### config.mk
export PLATFORM = asap7
export DESIGN_NAME = sensor_detect_scheduler
export DESIGN_NICKNAME = d
export VERILOG_FILES = /design/src/rtl/sensor_sched_pkg.sv /design/src/rtl/rr_arbiter.sv /design/src/rtl/sensor_detect_scheduler.sv
export SDC_FILE = /design/constraint.sdc
export NUM_CORES = 1
export LEC_CHECK = 0
export BUFFER_PORTS_ARGS = -buffer_cell BUFx2_ASAP7_75t_R
export CORE_ASPECT_RATIO = 0.75
export CORE_MARGIN = 2.5
export CORE_UTILIZATION = 54
export CORNER = TC
export CTS_CLUSTER_DIAMETER = 40
export DETAILED_ROUTE_END_ITERATION = 7
export GPL_ROUTABILITY_DRIVEN = 0
export GPL_TIMING_DRIVEN = 0
export PLACE_DENSITY = 0.82
export SYNTH_ARGS = -nofsm -noshare
export SYNTH_HDL_FRONTEND = slang
export SYNTH_SLANG_ARGS = --single-unit
### constraint.sdc
# times in ps, capacitances in fF
create_clock -name clk -period 360 [get_ports clk]
set_input_delay 72 -clock clk [delete_from_list [all_inputs] [get_ports clk]]
set_output_delay 72 -clock clk [all_outputs]
set_load 1 [all_outputs]
### src/rtl/sensor_sched_pkg.sv
// sensor_sched_pkg: shared state encoding and default widths for the sensor detect scheduler
package sensor_sched_pkg;
  localparam logic [1:0] S_IDLE = 2'd0;
  localparam logic [1:0] S_ISSUE = 2'd1;
  localparam logic [1:0] S_WAIT = 2'd2;
  localparam logic [1:0] S_REPORT = 2'd3;
  localparam int NUM_CH_DEF = 4;
  localparam int DATA_W_DEF = 8;
  localparam int TIMEOUT_DEF = 16;
  localparam int ANOM_W = 16;
  localparam int TOUT_W = 8;
endpackage

### src/rtl/rr_arbiter.sv
// rr_arbiter: combinational round-robin pick of the first request at or after ptr
module rr_arbiter #(
  parameter int N = 4,
  parameter int IW = $clog2(N)
) (
  input  logic [N-1:0]  req,
  input  logic [IW-1:0] ptr,
  output logic [N-1:0]  grant,
  output logic [IW-1:0] idx,
  output logic          any
);
  always_comb begin
    grant = '0;
    idx = '0;
    any = |req;
    // scan from the farthest offset down so the nearest request wins last
    for (int k = N - 1; k >= 0; k--) begin
      if (req[(int'(ptr) + k) % N]) begin
        grant = N'(1) << ((int'(ptr) + k) % N);
        idx = IW'((int'(ptr) + k) % N);
      end
    end
  end
endmodule

### src/rtl/sensor_detect_scheduler.sv
// sensor_detect_scheduler: round-robin sharing of one anomaly detector across sensor channels
module sensor_detect_scheduler
  import sensor_sched_pkg::*;
#(
  parameter int NUM_CH = NUM_CH_DEF,
  parameter int DATA_W = DATA_W_DEF,
  parameter int TIMEOUT = TIMEOUT_DEF,
  localparam int IW = $clog2(NUM_CH),
  localparam int TW = $clog2(TIMEOUT) + 1
) (
  input  logic                     clk,
  input  logic                     reset,
  input  logic [NUM_CH-1:0]        ch_valid,
  input  logic [NUM_CH*DATA_W-1:0] ch_data,
  output logic [NUM_CH-1:0]        ch_ack,
  output logic [DATA_W-1:0]        det_data,
  output logic                     det_valid,
  input  logic                     det_done,
  input  logic                     det_anomaly,
  output logic                     res_valid,
  output logic [IW-1:0]            res_chan,
  output logic                     res_anomaly,
  output logic                     res_timeout,
  output logic [ANOM_W-1:0]        anomaly_count,
  output logic [TOUT_W-1:0]        timeout_count
);
  logic [1:0] state, next;
  logic [NUM_CH-1:0] gnt, gnt_q;
  logic [IW-1:0] idx, idx_q, rr_ptr;
  logic any, expire;
  logic [DATA_W-1:0] data_q;
  logic [TW-1:0] timer;

  rr_arbiter #(.N(NUM_CH)) u_arb (
    .req(ch_valid),
    .ptr(rr_ptr),
    .grant(gnt),
    .idx(idx),
    .any(any)
  );

  // timer is 0 in the first WAIT cycle, so this marks the cycle TIMEOUT-1 after ISSUE
  assign expire = timer == TW'(TIMEOUT - 2);
  assign det_valid = state == S_ISSUE;
  assign res_valid = state == S_REPORT;
  assign ch_ack = res_valid ? gnt_q : '0;
  assign det_data = data_q;

  always_comb
    next = state == S_IDLE ? (any ? S_ISSUE : S_IDLE) :
           state == S_ISSUE ? S_WAIT :
           state == S_WAIT ? ((det_done || expire) ? S_REPORT : S_WAIT) : S_IDLE;

  always_ff @(posedge clk or negedge reset)
    if (!reset) begin
      state <= S_IDLE;
      gnt_q <= '0;
      idx_q <= '0;
      rr_ptr <= '0;
      data_q <= '0;
      timer <= '0;
      res_chan <= '0;
      res_anomaly <= 1'b0;
      res_timeout <= 1'b0;
      anomaly_count <= '0;
      timeout_count <= '0;
    end else begin
      state <= next;
      timer <= state == S_WAIT ? timer + 1'b1 : '0;
      if (state == S_IDLE && any) begin
        gnt_q <= gnt;
        idx_q <= idx;
        data_q <= ch_data[idx*DATA_W +: DATA_W];
      end
      if (state == S_WAIT && (det_done || expire)) begin
        res_chan <= idx_q;
        res_anomaly <= det_done && det_anomaly;
        res_timeout <= !det_done;
      end
      if (state == S_REPORT) begin
        rr_ptr <= idx_q == IW'(NUM_CH - 1) ? '0 : idx_q + 1'b1;
        if (res_anomaly && !(&anomaly_count)) anomaly_count <= anomaly_count + 1'b1;
        if (res_timeout && !(&timeout_count)) timeout_count <= timeout_count + 1'b1;
      end
    end
endmodule
# Word-level counts from Yosys, hierarchy flattened
# Cells that the tools add are included.
# totals
elab_cells,80
mem_bits_ro,0
register_bits,51
latch_bits,0
ram_bits,0
input_bits,40
memories,0
# classes
n_eq_ne,5
muxes,27
div,0
shifts,5
bitwise,3
add_sub_neg,7
magnitude_cmp,4
n_reduce_logical,18
n_mul,0
# op_table
op,n
<< shifter 1 x 32 -> 4 bit (first input constant),3
indexed part select 32 x 6 -> 8 bit,1
2-to-1 mux 4 bit,5
adder 16 x 1 -> 16 bit (second input constant),1
2-to-1 mux 2 bit,8
AND reduction 16 bit,1
< comparator 3 x 4 -> 1 bit (second input constant),3
2-to-1 mux 1 bit,9
adder 8 x 1 -> 8 bit (second input constant),1
binary-select mux 1 bit (select 2 bit),4
AND reduction 8 bit,1
== test 2 bit (second input constant),3
OR reduction 2 bit,3
adder 5 x 1 -> 5 bit (second input constant),1
== test 5 x 4 -> 1 bit (second input constant),1
logical AND 1 bit,5
2-to-1 mux 5 bit,1
adder 2 x 1 -> 2 bit (second input constant),2
adder 2 bit (second input constant),2
AND reduction 2 bit,2
OR reduction 4 bit,1
<< shifter 1 x 2 -> 4 bit (first input constant),1
bitwise AND 1 bit (first input constant),3
logical NOT 1 bit,3
other kinds (4),4

# Depth between registers and ports, before layout
# depth
depth_word,11
depth_mapped,9
depth_no_buf,6

# Modules after synthesis
# Synthesis repeated with hierarchy kept, for this count alone.
# unflattened
cells_unflattened,301
area_unflattened_um2,42.340
# modules_own_cells
mod,area_each_um2,seq_area_each_um2,instances,cells_each
sensor_detect_scheduler,38.739,19.333,1,268
rr_arbiter,3.601,0.000,1,33

# Worst setup path before layout
# Ideal clock, no wire load.
# synth_timing
path_type,reg-to-reg
start,register state[0]
end,register anomaly_count[14]
path_slack_ps,58.7
n_path_buf,1
required_ps,331.4
t_arrival_ps,272.7
stages_incl_launch_ff,8
path_cell_list,DFFASRHQNx1 BUFx6f OR3x1 OR2x2 OR4x1 OR3x1 NOR2x1 XNOR2x1
# synth_between
elab_chain_cells,2
# synth_rtl
item,line_no,rtl
from (decl),sensor_detect_scheduler.sv:27,"logic [1:0] state, next;"
from (signal assigned),sensor_detect_scheduler.sv:68,state <= next;
== test 2 bit,sensor_detect_scheduler.sv:80,if (state == S_REPORT) begin
AND reduction 2 bit (no source line),--,
to (signal assigned),sensor_detect_scheduler.sv:82,if (res_anomaly && !(&anomaly_count)) anomaly_count <= anomaly_count + 1'b1;
to (decl),sensor_detect_scheduler.sv:24,"output logic [ANOM_W-1:0] anomaly_count,"
# No other way between the ends.
# A chain may end at the register's enable or synchronous reset.

# Worst setup path after layout
# layout_timing
start,register state[1]
end,output port res_valid
# layout_between
elab_chain_cells,1
# layout_rtl
item,line_no,rtl
== test 2 bit,sensor_detect_scheduler.sv:45,assign res_valid = state == S_REPORT;
to (decl),sensor_detect_scheduler.sv:20,"output logic res_valid,"
# No other way between the ends.

==> reports/qor.txt <==
hold buffers post-CTS: 0
Placement Cell Area: 50.8 um^2
number of global-route vias before repair: 2854
Hold Crit Class: primary input to flop
CP arrival: 256 ps
total track usage: 0.0571
DR iter-0 viols: 96
Die X: 15.1 um
M4 WL: 137 um
post-synthesis xor/xnor area fraction: 0.0587
hold path cells: 2
gr ovfl total: 0
cell mode on critical path: BUFx2
Clk pwr share: 0.119
Distinct cells, synth: 33
Die ar.: 190 um^2
Pre-Repair DR Iteration Count: 3
fmax: 3050 MHz
Slew HR: 0.282
n_diodes: 0
clock sinks: 51
area leader, netlist: DFFASRHQNx1
Adder-Cell Fraction of Synth Area: 0
total number of yosys warnings: 1
worst slew pin tran: 230 ps
power density over the cells: 11800 nW/um^2
WHS Endpoint: res_anomaly
post-route setup slack: 32.5 ps
top-area cell type share of the netlist area: 0.469
total wire length: 908 um
Die Y: 12.6 um
crit path time final: 328 ps
reg2reg start: state[1]
Place WS: 46.2 ps
Simple-Gate Fraction of Synth Area: 0.213
R2R Setup Slk: 44 ps
element type at the critical path start: flop
final instance area: 51.4 um^2
WL M2: 315 um
static leakage: 36.7 nW
Worst EP required: 288 ps
P_sw: 0.238 mW
period utilization: 0.910
Final Slew Violations: 0
crit end category: output pin
Synth Register Bits: 51
Setup CP Type: flop to output pin
largest family of logic cells by synthesized area: simple AND/OR/NAND/NOR gates
Worst setup startpoint: state[1]
post-DR wirelength/cell: 1.88 um
CP max stage delay: 86 ps
status: completed
multi-input gate area in the final layout: 18.5 um^2
Final nets: 469
FP Rows: 27
family with the most delay on the worst path: flip-flops
total negative slack: 0 ps
routing usage on M4: 0.0416
VDD IR-drop max: 3940 uV
Via density: 6.33
Hold Fails Final Rpt: 0
I/O Pins: 82
register area: 19.3 um^2
Netlist Area Pre-Place: 41.2 um^2
CP max stage cell: DFFASRHQNx1
M3 Routed Length: 411 um
most common cell after layout, fill and taps aside: BUFx2
post-CTS setup buffers: 0
M3 usage: 0.105
core area: 73.2 um^2
Post-DP HPWL: 746 um
sequential share of the synthesized area: 0.469
combinational power share: 0.517
clock-pin slew on the worst setup and hold paths: 47 ps
first-pass GRT wire length: 1420 um
Tot Pwr: 0.605 mW
CP cell instances: OR2x2, BUFx2, INVx2, BUFx2
Area growth syn-to-layout: 24.7%
Stages on worst setup path: 4
Port Buffers: 80
Vias: 3063
RSZ-0062 raised after global routing: false
Initial Util: 0.563
Resized cells post-CTS: 0
CTS Buf Count: 5
CP Buf/Inv Count: 3
worst r2r path cells: 6
Final Skew: 6.85 ps
Clk Latency, worst-skew pair: 58 ps
Antenna Nets Post-Route: 0
layout cell share with drive strength beyond 1: 0.398
terminus of the critical flop-to-flop path: anomaly_count[14]
Max-cap violations: 0
H-tree levels: 2
crit-path max FO: 9
GR peak layer: M2
Setup violations, final: 0
most frequent cells in the layout: 91 x BUFx2, 52 x INVx1, 51 x DFFASRHQNx1, 51 x TIEHIx1, 31 x AND2x2
largest net degree at the start of global routing: 52
Hold Path Origin: det_anomaly
compound-cell area share of the yosys netlist: 0.178
Longest Clk Path Bufs: 2
drc violations: 0
GR Util M2: 0.113
Pint: 0.367 mW
post-synthesis instance total: 292
Mapped Avg Cell Area: 0.141 um^2
Net Sw Frac: 0.393
CTS tree: done
clock root buffer: BUFx2
Fillers: 427
Synth area leaders: DFFASRHQNx1 47%, AND2x2 6.6%, INVx1 5.5%, XNOR2x2 4.3%, AO21x1 4.0%
sequential power share: 0.364
[worst max-delay path by stage]
stage	to
2_1_floorplan	anomaly_count[14]
3_3_place_gp	anomaly_count[14]
3_5_place_dp	anomaly_count[14]
4_1_cts	res_valid
5_1_grt	res_valid
6_report	res_valid
[metal layers]
metal	up-vias	share of wire
M1	1176	-
M2	1655	0.35
M3	185	0.45
M4	47	0.15
M5	0	0.050
M6	0	0
M7	-	0
[area by class of cell]
cell class              instances  area share
clock inverters                 2     0.00284
clock buffers                   6     0.00851
plain buffers                  10      0.0190
flip-flops and latches         51       0.376
inverters                      53      0.0454
tie cells                      51      0.0434
well taps                      54      0.0306
repair buffers                 80       0.114
multi-input cells             177       0.360
[cells by family after synthesis]
logic type / Yosys count
AND/OR/NAND/NOR: 96
AO/OA/AOI/OAI: 66
buffers and inverters: 63
flip-flops: 51
XOR/XNOR: 15
other: 1
[state kept, by name, summed over array words and instances, names as in the netlist]
register and count:
timeout_count 8, idx_q 2, timer 5, anomaly_count 16, rr_ptr 2, state 2
res_anomaly 1, res_timeout 1, res_chan 2, det_data 8, gnt_q 4
[Yosys cell counts]
master	number
AO22x1	2
NOR2x1	13
XOR2x2	3
AO21x1	19
OR2x2	5
NAND2x1	13
BUFx3	2
BUFx2	5
AOI221x1	1
NAND3x1	2
AND3x1	8
TIEHIx1	1
XNOR2x1	1
OA21x2	15
OR3x1	14
AO221x1	5
AOI21x1	4
OAI21x1	7
OA211x2	4
INVx1	52
OA22x2	1
DFFASRHQNx1	51
AO32x1	5
XNOR2x2	11
AO221x2	2
NOR3x1	1
AND2x2	31
INVx2	1
OR4x1	7
OAI22x1	1
BUFx6f	3
OR5x1	1
AND4x1	1
[stage by stage]
stage,std cells,hold slack (ps),util
after floorplan,342,50.8,-
after global placement,476,58.6,0.694
after detailed placement,476,59.0,0.694
after CTS,484,28.5,0.702
after global routing,484,24.9,0.702
final,484,29.8,0.702
[power groups by stage]
stage	logic (mW)	registers (mW)	clock network (mW)
2_1_floorplan	0.243	0.221	0
3_3_place_gp	0.310	0.224	0
3_5_place_dp	0.314	0.226	0
4_1_cts	0.315	0.220	0.0730
5_1_grt	0.329	0.223	0.0785
6_report	0.312	0.220	0.0722
(Power assumes the default switching activity.)
